`src/rtl/dispatch_pkg.sv`:
```
// Shared encodings for the dispatch controller: RS one-hot targets, FSM states, ROB tag width.
// No logic, no latency, no flow control.
package dispatch_pkg;

  localparam int ROB_TAG_W = 6;

  localparam logic [3:0] RS_ALU    = 4'b1000;
  localparam logic [3:0] RS_BRANCH = 4'b0100;
  localparam logic [3:0] RS_LSU    = 4'b0010;
  localparam logic [3:0] RS_FPU    = 4'b0001;

  typedef enum logic [1:0] {
    ST_EMPTY   = 2'd0,
    ST_HOLD    = 2'd1,
    ST_ILLEGAL = 2'd2
  } state_t;

  function automatic logic is_rs_dest_valid(input logic [3:0] dest);
    return (dest == RS_ALU) || (dest == RS_BRANCH) || (dest == RS_LSU) || (dest == RS_FPU);
  endfunction

endpackage

```
`src/rtl/rob_tag_alloc.sv`:
```
// ROB tail pointer and occupancy tracker; tail is the tag handed to the next dispatched op.
// Updates one cycle after fire/commit; full blocks further allocation.
module rob_tag_alloc import dispatch_pkg::*; #(
  parameter  int ROB_DEPTH = 64,
  localparam int TAG_W     = $clog2(ROB_DEPTH)
) (
  input  logic             clk,
  input  logic             reset,
  input  logic             fire,
  input  logic             commit,
  input  logic             flush,
  output logic [TAG_W-1:0] tail,
  output logic             full
);

  logic [TAG_W:0] rob_count;
  logic           commit_eff;

  // A retire reported against an empty ROB carries no entry to release.
  assign commit_eff = commit && (rob_count != '0);
  assign full       = (rob_count == (TAG_W+1)'(ROB_DEPTH));

  always_ff @(posedge clk) begin
    if (reset || flush) begin
      tail      <= '0;
      rob_count <= '0;
    end else begin
      if (fire) begin
        tail <= tail + TAG_W'(1);
      end
      if (fire && !commit_eff) begin
        rob_count <= rob_count + (TAG_W+1)'(1);
      end else if (!fire && commit_eff) begin
        rob_count <= rob_count - (TAG_W+1)'(1);
      end
    end
  end

endmodule

```
`src/rtl/dispatch_ctrl.sv`:
```
// Single-entry dispatch stage: holds one fetched op, fires it to its RS and allocates a ROB tag.
// Accept in N, earliest fire in N+1; fe_ready drops while the held op is blocked. DISPATCH_PERF_EN adds stall counters.
module dispatch_ctrl import dispatch_pkg::*; #(
  parameter  int ROB_DEPTH = 64,
  localparam int TAG_W     = $clog2(ROB_DEPTH)
) (
  input  logic             clk,
  input  logic             reset,
  input  logic             fe_valid,
  output logic             fe_ready,
  input  logic [31:0]      fe_pc,
  input  logic [31:0]      fe_inst,
  output logic [31:0]      dc_pc,
  output logic [31:0]      dc_inst,
  input  logic [3:0]       dc_rs_dest,
  input  logic [3:0]       rs_free,
  output logic [3:0]       rs_we,
  output logic             rob_we,
  output logic [TAG_W-1:0] dest_rob,
  input  logic             commit_valid,
  input  logic             flush,
  output logic             illegal,
  output logic [31:0]      perf_rob_stall,
  output logic [31:0]      perf_rs_stall
);

  state_t state;
  logic   rob_full;
  logic   dest_ok;
  logic   rs_avail;
  logic   fire;
  logic   accept;

  assign dest_ok  = is_rs_dest_valid(dc_rs_dest);
  assign rs_avail = |(dc_rs_dest & rs_free);
  assign fire     = (state == ST_HOLD) && dest_ok && rs_avail && !rob_full && !flush && !reset;
  assign fe_ready = (state == ST_EMPTY) || fire;
  assign accept   = fe_valid && fe_ready && !flush;

  assign rs_we  = fire ? dc_rs_dest : 4'b0000;
  assign rob_we = fire;

  rob_tag_alloc #(.ROB_DEPTH(ROB_DEPTH)) u_rob_tag_alloc (
    .clk    (clk),
    .reset  (reset),
    .fire   (fire),
    .commit (commit_valid),
    .flush  (flush),
    .tail   (dest_rob),
    .full   (rob_full)
  );

  // Accept wins over fire so a firing slot refills in the same cycle.
  always_ff @(posedge clk) begin
    if (reset) begin
      state   <= ST_EMPTY;
      dc_pc   <= '0;
      dc_inst <= '0;
      illegal <= 1'b0;
    end else if (flush) begin
      state   <= ST_EMPTY;
      illegal <= 1'b0;
    end else if (accept) begin
      state   <= ST_HOLD;
      dc_pc   <= fe_pc;
      dc_inst <= fe_inst;
    end else if (fire) begin
      state <= ST_EMPTY;
    end else if ((state == ST_HOLD) && !dest_ok) begin
      state   <= ST_ILLEGAL;
      illegal <= 1'b1;
    end
  end

`ifdef DISPATCH_PERF_EN
  logic [31:0] rob_stall_q;
  logic [31:0] rs_stall_q;

  // ROB-full takes precedence so each blocked cycle is charged to one cause only.
  always_ff @(posedge clk) begin
    if (reset) begin
      rob_stall_q <= '0;
      rs_stall_q  <= '0;
    end else if (state == ST_HOLD) begin
      if (rob_full) begin
        if (rob_stall_q != '1) rob_stall_q <= rob_stall_q + 32'd1;
      end else if (dest_ok && !rs_avail) begin
        if (rs_stall_q != '1) rs_stall_q <= rs_stall_q + 32'd1;
      end
    end
  end

  assign perf_rob_stall = rob_stall_q;
  assign perf_rs_stall  = rs_stall_q;
`else
  assign perf_rob_stall = '0;
  assign perf_rs_stall  = '0;
`endif

endmodule

```
`config.mk`:
```
export PLATFORM = asap7
export DESIGN_NAME = dispatch_ctrl
export DESIGN_NICKNAME = d
export VERILOG_FILES = /design/src/rtl/dispatch_pkg.sv /design/src/rtl/rob_tag_alloc.sv /design/src/rtl/dispatch_ctrl.sv
export SDC_FILE = /design/constraint.sdc
export NUM_CORES = 1
export LEC_CHECK = 0
export BUFFER_PORTS_ARGS = -buffer_cell BUFx2_ASAP7_75t_R
export CORE_MARGIN = 1
export CORE_UTILIZATION = 54
export CORNER = TC
export CTS_CLUSTER_SIZE = 20
export DETAILED_ROUTE_END_ITERATION = 10
export PLACE_DENSITY_LB_ADDON = 0.25
export SYNTH_ARGS = -nofsm -noshare
export SYNTH_HDL_FRONTEND = slang
export SYNTH_HIERARCHICAL = 1
export SYNTH_MINIMUM_KEEP_SIZE = 0
export SYNTH_SLANG_ARGS = --single-unit
```
`constraint.sdc`:
```
# times in ps, capacitances in fF
create_clock -name clk -period 1325 [get_ports clk]
set_input_delay 265 -clock clk [delete_from_list [all_inputs] [get_ports clk]]
set_output_delay 265 -clock clk [all_outputs]
set_load 1 [all_outputs]
```
==> impl_metrics.yaml, run 1 <==
clock_network:
  clock_sinks: 80
  cts_tree: "done"
  ctsResizeCount: 0
  cts_root_buf: "BUFx4"
  hold_buffers: 0
  cts_buffers: 9
  insertion_delay_ps: 65
  cts_max_level: 3
  post-cts-setup-buffers: 0
  clockBufferDepth: 2
  clk_pin_slew_ps: 24
placement:
  portBuffers: 153
  place_inst: 687
  hpwl_um: 933
  post-place-ws_ps: 406.7
  finalWeightedCongestion: 0.5389
job:
  cap_violations: 0
power_and_ir_drop:
  vdd.ir_drop.worst_mv: 1.487
  p_leak_nw: 57.13
  cellPowerDensity_nw_per_um2: 2719
  power_mw: 0.2032
global_route:
  grt_pass1_vias: 4523
  overflow: 0
  grt_usage_pct: 9.168
  grt_start_max_net_pins: 71
  grt_pass1_wl_mm: 2.002
timing:
  fmax_mhz: 1107
  tns_ps: 0
  fin_crit_sh_pct: 68.17
  relSlewSlack_pct: 17.87
  clock_skew_ps: 4.067
  setup_slack_ps: 421.8
  min_period_ps: 903.2
  setup_violations: 0
  finalHoldViolCount: 0
  worstMarginPinSlew_ps: 262.8
  maxSlewViolCount: 0
  rsz0062_at_grt: "false"
synthesis:
  synth_area_um2: 64.68
  yosys_warnings: 33
  yosysUniqueCellTypes: 42
  ys_top_cells_by_count: "INVx1, DFFHQNx1, BUFx2"
  netlist_instances: 484
  avgSynthCellArea_um2: 0.1336
  yosysMostFrequentCell: "INVx1"
  synth_seq_area_share_pct: 36.07
  ys_ff_latch: 80
  synth-main-ff-cell: "DFFHQNx1"
  synth_top_area_cell: "DFFHQNx1"
  yosysTopAreaCellShare_pct: 36.07
  synthArstFlopShare_pct: 0
  netlist_top_cells_area: "DFFHQNx1, AOI221x1, NOR2x1, BUFx2, INVx1"
setup_path:
  arrival_ps: 638
  end_kind: "output port"
  reg2reg_setup_slack_ps: 786
  r2r_start: "u_rob_tag_alloc/rob_count[3]$_SDFFE_PP0P_"
  path_cells: "BUFx2 -> BUFx3 -> NOR2x1 -> AND3x2 -> AO22x2 -> BUFx3 -> BUFx2"
  critPathTopFamily: "buffers and inverters"
  r2r-end: "u_rob_tag_alloc/rob_count[6]$_SDFFE_PP0P_"
  max_stage_delay_ps: 96
  crit_fanout: 70
  cp-start-kind: "input pin"
  crit_buf_inv: 4
  cp_slowest_cell: "BUFx3"
  reg2regPathDepth: 14
  crit_required_ps: 1060
  worst-setup-path-type: "in2out"
floorplanning:
  rows: 40
  initial_utilization_pct: 54.90
  core_region_area_um2: 117.8
  die_y_um: 12.94
  io_pins: 218
  fp.dieW_um: 12.94
  die_area_um2: 167.5
min_path:
  hp-class: "reg2reg"
  holdPathStages: 1
  hold_start: "dc_inst[16]$_SDFFE_PP0P_"
  hold_end: "dc_inst[16]$_SDFFE_PP0P_"
routing:
  wl_mm: 1.275
  dr.first_iter.drc_count: 116
  via_per_inst: 6.344
  first_pass_iters: 4
  vias: 4460
  ant_nets: 0
  wire_per_inst_um: 1.814
  drc: 0
final_layout:
  area_delta_synth_final_pct: 15.55
  fin_util_pct: 63.44
  insertedDiodeCount: 0
  finalNonFillerCells: 703
  nets: 696
  drive_gt1_share_pct: 32.58
outcome:
  outcome: "finished, final reports clean"
-- worst max-delay path by stage --
stage | to | cells after the start | start
floorplan | fe_ready | 6 | dc_rs_dest[0]
global placement | fe_ready | 7 | reset
detailed placement | fe_ready | 7 | reset
CTS | fe_ready | 7 | reset
global route | fe_ready | 7 | reset
finish | fe_ready | 7 | reset
-- cells by family (layout without fill, tap and decap cells) --
kind of cell / Yosys count / after routing / synth area share [%]
buf+inv: 181 / 257 / 19.18
simple gates: 130 / 130 / 18.71
compound gates: 85 / 85 / 24.08
flops: 80 / 80 / 36.07
xor+xnor: 6 / 6 / 1.578
fa+ha+maj: 1 / 1 / 0.3156
other cells: 1 / 64 / 0.06763
-- per-layer routing --
| metal | wire [um] | GRT usage [%] | share of wire (%) |
|---|---|---|---|
| M7 | 0 | 0 | 0 |
| M6 | 0 | 0 | 0 |
| M5 | 104 | 4.350 | 8.2 |
| M4 | 163 | 5.312 | 13 |
| M3 | 576 | 17.55 | 45 |
| M2 | 429 | 18.14 | 34 |
-- registers in the layout (all words and copies together), names as in the netlist --
register                   count
dc_inst                       32
dc_pc                         32
illegal                        1
state                          2
u_rob_tag_alloc/rob_count      7
u_rob_tag_alloc/tail           6
-- layout make-up --
type,instances,area [um^2]
well taps,80,2.333
repair buffers,157,11.50
tie cells,64,2.799
fillers,633,43.07
multi-input cells,222,28.90
inverters,84,3.674
clock inverters,3,0.3208
clock buffers,13,1.881
flip-flops and latches,80,23.33
-- metrics by stage --
| step | hold slack (ps) | cell area, um^2 |
|---|---|---|
| after detailed placement | 60.38 | 72.54 |
| after global routing | 62.85 | 74.74 |
| after floorplan | 58.62 | 67.43 |
| after global placement | 61.03 | 72.54 |
| after CTS | 61.49 | 74.74 |
| final | 61.03 | 74.74 |
-- power breakdown --
group / total, mW / switching [mW] / internal (mW)
Sequential: 0.0886 / 0.00776 / 0.0808
Combinational: 0.0597 / 0.0297 / 0.0299
Clock: 0.0549 / 0.0261 / 0.0288
Total: 0.203 / 0.0636 / 0.140
-- cells in the final DEF (no fill, tap or decap), drive strengths merged --
master,count
AND2,9
AND3,17
AND4,5
AND5,2
AO21,4
AO22,4
AO221,1
AOI21,3
AOI211,1
AOI221,64
BUF,170
DFFHQN,80
FA,1
INV,87
NAND2,10
NAND3,1
NOR2,69
NOR3,1
OA21,4
OA211,1
OA22,1
OAI21,1
OAI22,1
OR2,4
OR3,4
OR4,6
OR5,2
TIELO,64
XNOR2,5
XOR2,1
Power figures use the tool's default switching activity.
==> run 2, diff against run 1 <==
Settings changed: CORE_UTILIZATION 54 to 45.
Clock period 1325 ps to 730 ps, I/O delays scaled along.
==> impl_metrics.yaml, run 2 (same netlist as run 1, synthesis figures left out) <==
final_layout:
  insertedDiodeCount: 0
  reg_top3: "dc_inst: 32 flops, dc_pc: 32 flops, u_rob_tag_alloc/rob_count: 7 flops"
  fin_util_pct: 52.60
  nets: 697
  area_delta_synth_final_pct: 15.31
  drive_gt1_share_pct: 32.69
  layout_commonest_cell: "BUFx2"
  mostFrequentLayoutCells: "BUFx2, INVx1, DFFHQNx1, NOR2x1"
timing:
  worstMarginPinSlew_ps: 250.6
  fin_crit_sh_pct: 76.90
  min_period_ps: 561.4
  tns_ps: 0
  clock_skew_ps: 4.017
  maxSlewViolCount: 0
  finalHoldViolCount: 0
  fmax_mhz: 1781
  rsz0062_at_grt: "false"
  relSlewSlack_pct: 21.68
  setup_violations: 0
setup_path:
  worst-setup-path-type: "reg2out"
  arrival_ps: 415
  crit_required_ps: 584
  cp-start-kind: "flop"
  crit_fanout: 28
  reg2reg_setup_slack_ps: 191
  reg2regPathDepth: 14
  r2r-end: "u_rob_tag_alloc/rob_count[6]$_SDFFE_PP0P_"
  end_kind: "output port"
  r2r_start: "u_rob_tag_alloc/rob_count[3]$_SDFFE_PP0P_"
power_and_ir_drop:
  vdd.ir_drop.worst_mv: 1.146
  cellPowerDensity_nw_per_um2: 4722
  p_leak_nw: 56.40
clock_network:
  cts_buffers: 9
  cts_tree: "done"
  clock_sinks: 80
  post-cts-setup-buffers: 0
  clockBufferDepth: 2
  ctsResizeCount: 0
  cts_max_level: 3
  cts_root_buf: "BUFx4"
  insertion_delay_ps: 64
  clk_pin_slew_ps: 25
  hold_buffers: 0
routing:
  dr.first_iter.drc_count: 58
  top_layer_used: "M5"
  ant_nets: 0
  wire_per_inst_um: 1.836
  drc: 0
  via_per_inst: 6.302
  wl_m4_um: 146
  wl_mm: 1.307
  vias: 4487
  first_pass_iters: 4
  wl_m3_um: 547
  m2_length_um: 501
min_path:
  holdPathStages: 1
  hp-class: "reg2reg"
  hold_end: "dc_inst[27]$_SDFFE_PP0P_"
  hold_start: "dc_inst[27]$_SDFFE_PP0P_"
global_route:
  overflow: 0
  grt_pass1_vias: 4460
  grt_start_max_net_pins: 70
  grt_usage_pct: 8.090
  grt_pass1_wl_mm: 2.045
floorplanning:
  io_pins: 218
  rows: 44
  die_area_um2: 195.7
  initial_utilization_pct: 45.62
  core_region_area_um2: 141.8
  die_y_um: 13.99
  fp.dieW_um: 13.99
outcome:
  outcome: "finished, final reports clean"
placement:
  hpwl_um: 929.1
  portBuffers: 153
  finalWeightedCongestion: 0.5659
job:
  cap_violations: 0
[run 2: worst max-delay path by stage]
stage | slack (ps) | from | cells after the start | end
final | 169 | u_rob_tag_alloc/rob_count[3]$_SDFFE_PP0P_ | 7 | fe_ready
after global routing | 150 | u_rob_tag_alloc/rob_count[3]$_SDFFE_PP0P_ | 7 | fe_ready
after CTS | 170 | u_rob_tag_alloc/rob_count[3]$_SDFFE_PP0P_ | 7 | fe_ready
after detailed placement | 164 | dc_rs_dest[1] | 13 | u_rob_tag_alloc/rob_count[6]$_SDFFE_PP0P_
after global placement | 172 | dc_rs_dest[1] | 13 | u_rob_tag_alloc/rob_count[6]$_SDFFE_PP0P_
after floorplan | 194 | dc_rs_dest[0] | 14 | u_rob_tag_alloc/rob_count[6]$_SDFFE_PP0P_
[run 2: worst max-delay path: stages, from the launching register on]
cell	delay [ps]
DFFHQNx1	82
AND4x2	53
AND4x2	37
INVx1	9
AND3x1	19
AND3x2	26
AO22x2	72
BUFx2	44
[run 2: final cells by class]
class                      instances  area, um^2
sequential                        80       23.33
tap                               88       2.566
fill                             751       67.20
timing repair buffer             158       11.59
clock inverter                     1      0.1021
clock buffer                      15       1.618
inverter                          84       3.674
multi-input combinational        222       28.90
tie                               64       2.799
[run 2: per-layer routing]
metal	GRT usage (%)	vias to the layer above
M6	0	0
M1	-	1752
M2	18.02	2259
M3	13.60	338
M5	4.564	0
M7	0	-
M4	4.003	138
[run 2: through the flow]
step / instances / area (um^2) / hold WS (ps) / power, mW / worst slack, ps
floorplan: 547 / 67.43 / 58.62 / 0.2611 / 193.6
global placement: 696 / 72.86 / 60.92 / 0.2735 / 172.3
detailed placement: 696 / 72.86 / 60.47 / 0.2744 / 163.8
CTS: 712 / 74.58 / 61.68 / 0.3542 / 170.3
global route: 712 / 74.58 / 63.55 / 0.3643 / 150.1
finish: 712 / 74.58 / 61.11 / 0.3522 / 168.6
[run 2: power breakdown]
| group | internal [mW] | switching, mW | total (mW) |
|---|---|---|---|
| clock network | 0.0398 | 0.0429 | 0.0827 |
| registers | 0.147 | 0.0140 | 0.161 |
| logic | 0.0543 | 0.0544 | 0.109 |
| total | 0.241 | 0.111 | 0.352 |
==> run 3, diff against run 2 <==
Settings changed: ABC_AREA set to 1, CORE_UTILIZATION 45 to 46.
Clock period 730 ps to 465 ps, I/O delays scaled along.
==> impl_metrics.yaml, run 3 <==
outcome:
  outcome: "finished, final reports clean"
routing:
  dr.first_iter.drc_count: 110
  drc: 0
  ant_nets: 0
  vias: 5150
  wl_mm: 1.523
  first_pass_iters: 3
  wire_per_inst_um: 1.846
  via_per_inst: 6.242
synthesis:
  synth_seq_area_share_pct: 31.16
  yosysTopAreaCellShare_pct: 31.16
  yosysMostFrequentCell: "INVx1"
  synthArstFlopShare_pct: 0
  synth_area_um2: 74.87
  ys_ff_latch: 80
  avgSynthCellArea_um2: 0.1265
  synth_top_area_cell: "DFFHQNx1"
  netlist_instances: 592
  yosysUniqueCellTypes: 32
  yosys_warnings: 33
  netlist_top_cells_area: "DFFHQNx1, NAND3x1, OAI21x1, AOI21x1, BUFx2"
  ys_top_cells_by_count: "INVx1, BUFx2, DFFHQNx1"
  synth-main-ff-cell: "DFFHQNx1"
global_route:
  busiest_layer: "M2"
  grt_usage_pct: 8.574
  grt_start_max_net_pins: 66
  grt_use_m3_pct: 16.95
  grt_util_m4_pct: 3.280
  overflow: 0
  use_m2_pct: 17.14
  grt_pass1_vias: 5267
  grt_pass1_wl_mm: 2.392
power_and_ir_drop:
  pwr-share-clk_pct: 24.1
  p_int_mw: 0.3386
  pwr-share-seq_pct: 43.5
  p_sw_mw: 0.1786
  cellPowerDensity_nw_per_um2: 6058
  pwr-share-comb_pct: 32.4
  p_leak_nw: 71.71
  vdd.ir_drop.worst_mv: 1.861
  p_sw_share_pct: 34.52
clock_network:
  clock_sinks: 80
  hold_buffers: 0
  cts_buffers: 9
  cts_max_level: 3
  clockBufferDepth: 2
  clk_pin_slew_ps: 25
  insertion_delay_ps: 63
  cts_root_buf: "BUFx4"
  cts_tree: "done"
floorplanning:
  die_area_um2: 217.8
  rows: 46
  core_region_area_um2: 157.6
  fp.dieW_um: 14.76
  initial_utilization_pct: 47.50
  die_y_um: 14.76
  io_pins: 218
setup_path:
  crit_required_ps: 372
  r2r_start: "u_rob_tag_alloc/rob_count[1]$_SDFFE_PP0P_"
  crit_fanout: 6
  arrival_ps: 354
  end_kind: "output port"
  reg2regPathDepth: 18
  worst-setup-path-type: "reg2out"
  cp-start-kind: "flop"
  reg2reg_setup_slack_ps: 28
  r2r-end: "u_rob_tag_alloc/rob_count[6]$_SDFFE_PP0P_"
placement:
  post-place-ws_ps: 20.35
  portBuffers: 153
  finalWeightedCongestion: 0.5409
  hpwl_mm: 1.128
min_path:
  hold_start: "fe_inst[14]"
  hold_end: "dc_inst[14]$_SDFFE_PP0P_"
  holdPathStages: 3
  hp-class: "in2reg"
final_layout:
  mostFrequentLayoutCells: "BUFx2, INVx1, DFFHQNx1, OAI21x1, AOI21x1"
  num-fill-cells: 881
  reg_top3: "dc_inst: 32 flops, dc_pc: 32 flops, u_rob_tag_alloc/rob_count: 7 flops"
  seqCellArea_um2: 23.33
  nets: 807
  multi_input_area_um2: 38.00
  drive_gt1_share_pct: 28.92
  layout_commonest_cell: "BUFx2"
  insertedDiodeCount: 0
  area_delta_synth_final_pct: 14.04
timing:
  fmax_mhz: 2238
  setup_slack_ps: 18.09
  maxSlewViolCount: 0
  relSlewSlack_pct: 8.318
  clock_skew_ps: 3.658
  min_period_ps: 446.9
  rsz0062_at_grt: "false"
  tns_ps: 0
  fin_crit_sh_pct: 96.11
  setup_violations: 0
  worstMarginPinSlew_ps: 293.4
  finalHoldViolCount: 0
job:
  cap_violations: 0
==> run 3: cell types whose count changed in the layout (fill, tap and decap cells not counted), moves of 5 or more <==
cell and change:
AOI221x1 -64, NAND3x1 +67, NOR2x1 -54, INVx1 +8
OR4x1 -5, NAND2x1 +15, AOI21x1 +69, OAI21x1 +76
==> run 3: how the worst max path moves through the flow <==
stage,slack (ps),end,startpoint,depth (start not counted)
floorplan,1,u_rob_tag_alloc/rob_count[6]$_SDFFE_PP0P_,u_rob_tag_alloc/rob_count[3]$_SDFFE_PP0P_,20
global placement,24,u_rob_tag_alloc/rob_count[6]$_SDFFE_PP0P_,dc_rs_dest[3],16
detailed placement,20,u_rob_tag_alloc/rob_count[6]$_SDFFE_PP0P_,dc_rs_dest[3],16
CTS,13,rob_we,u_rob_tag_alloc/rob_count[0]$_SDFFE_PP0P_,10
global route,0.9,rob_we,u_rob_tag_alloc/rob_count[1]$_SDFFE_PP0P_,10
finish,18,rob_we,u_rob_tag_alloc/rob_count[1]$_SDFFE_PP0P_,10
==> run 3: area by class of cell <==
| class | instances | share of cell area, % |
|---|---|---|
| Clock buffer | 13 | 1.673 |
| Sequential cell | 80 | 27.32 |
| Timing Repair Buffer | 165 | 14.72 |
| Tap cell | 92 | 3.142 |
| Inverter | 98 | 5.191 |
| Clock inverter | 2 | 0.1708 |
| Multi-Input combinational cell | 311 | 44.50 |
| Tie cell | 64 | 3.279 |
==> run 3: through the flow <==
step | util, % | hold slack, ps | cell area, um^2 | power (mW) | instances
6_report | 54.17 | 54.14 | 85.38 | 0.5173 | 825
5_1_grt | 54.17 | 49.43 | 85.38 | 0.5366 | 825
4_1_cts | 54.12 | 50.94 | 85.29 | 0.5208 | 824
3_5_place_dp | 53.12 | 62.71 | 83.72 | 0.4004 | 809
3_3_place_gp | 53.12 | 62.43 | 83.72 | 0.3989 | 809
2_1_floorplan | - | 60.89 | 77.74 | 0.3784 | 655
==> run 3: power by group through the flow <==
stage / Clock [mW] / Combinational [mW] / Sequential (mW)
after floorplan: 0 / 0.144 / 0.234
after global placement: 0 / 0.165 / 0.234
after detailed placement: 0 / 0.167 / 0.234
after CTS: 0.129 / 0.167 / 0.225
after global routing: 0.134 / 0.177 / 0.226
final: 0.125 / 0.168 / 0.225
==> run 3: worst max-delay path, cell delays in order (launching register included) <==
cell and delay, ps:
DFFHQNx1 77, NAND2x2 19, NOR2x2 16, AND3x1 29, INVx2 12, NAND3x1 19, NOR2x2 25, NAND2x2 21
INVx1 20, BUFx3 30, BUFx2 23
==> run 3: cell families (layout without fill, tap and decap cells) <==
family / count (synthesis) / count (layout) / share of synthesized area [%]
xor gates and xnor gates: 6 / 6 / 1.363
DFF: 80 / 80 / 31.16
AOI/OAI and AO/OA: 169 / 169 / 26.10
buffers and inverters: 200 / 278 / 18.11
and+or+nand+nor: 135 / 135 / 22.94
other: 1 / 64 / 0.05842
adders and majority gates: 1 / 1 / 0.2726
==> run 3: routing by layer <==
| metal | vias up | wire [um] |
|---|---|---|
| M1 | 2035 | - |
| M2 | 2659 | 534 |
| M3 | 314 | 700 |
| M4 | 142 | 154 |
| M5 | 0 | 134 |
| M6 | 0 | 0 |
| M7 | - | 0 |
==> run 3: what timing repair did <==
action                                  in CTS  in global routing
endpoints found under the setup margin       0                  1
setup buffers                                0                  1
gates resized for setup                      0                  0
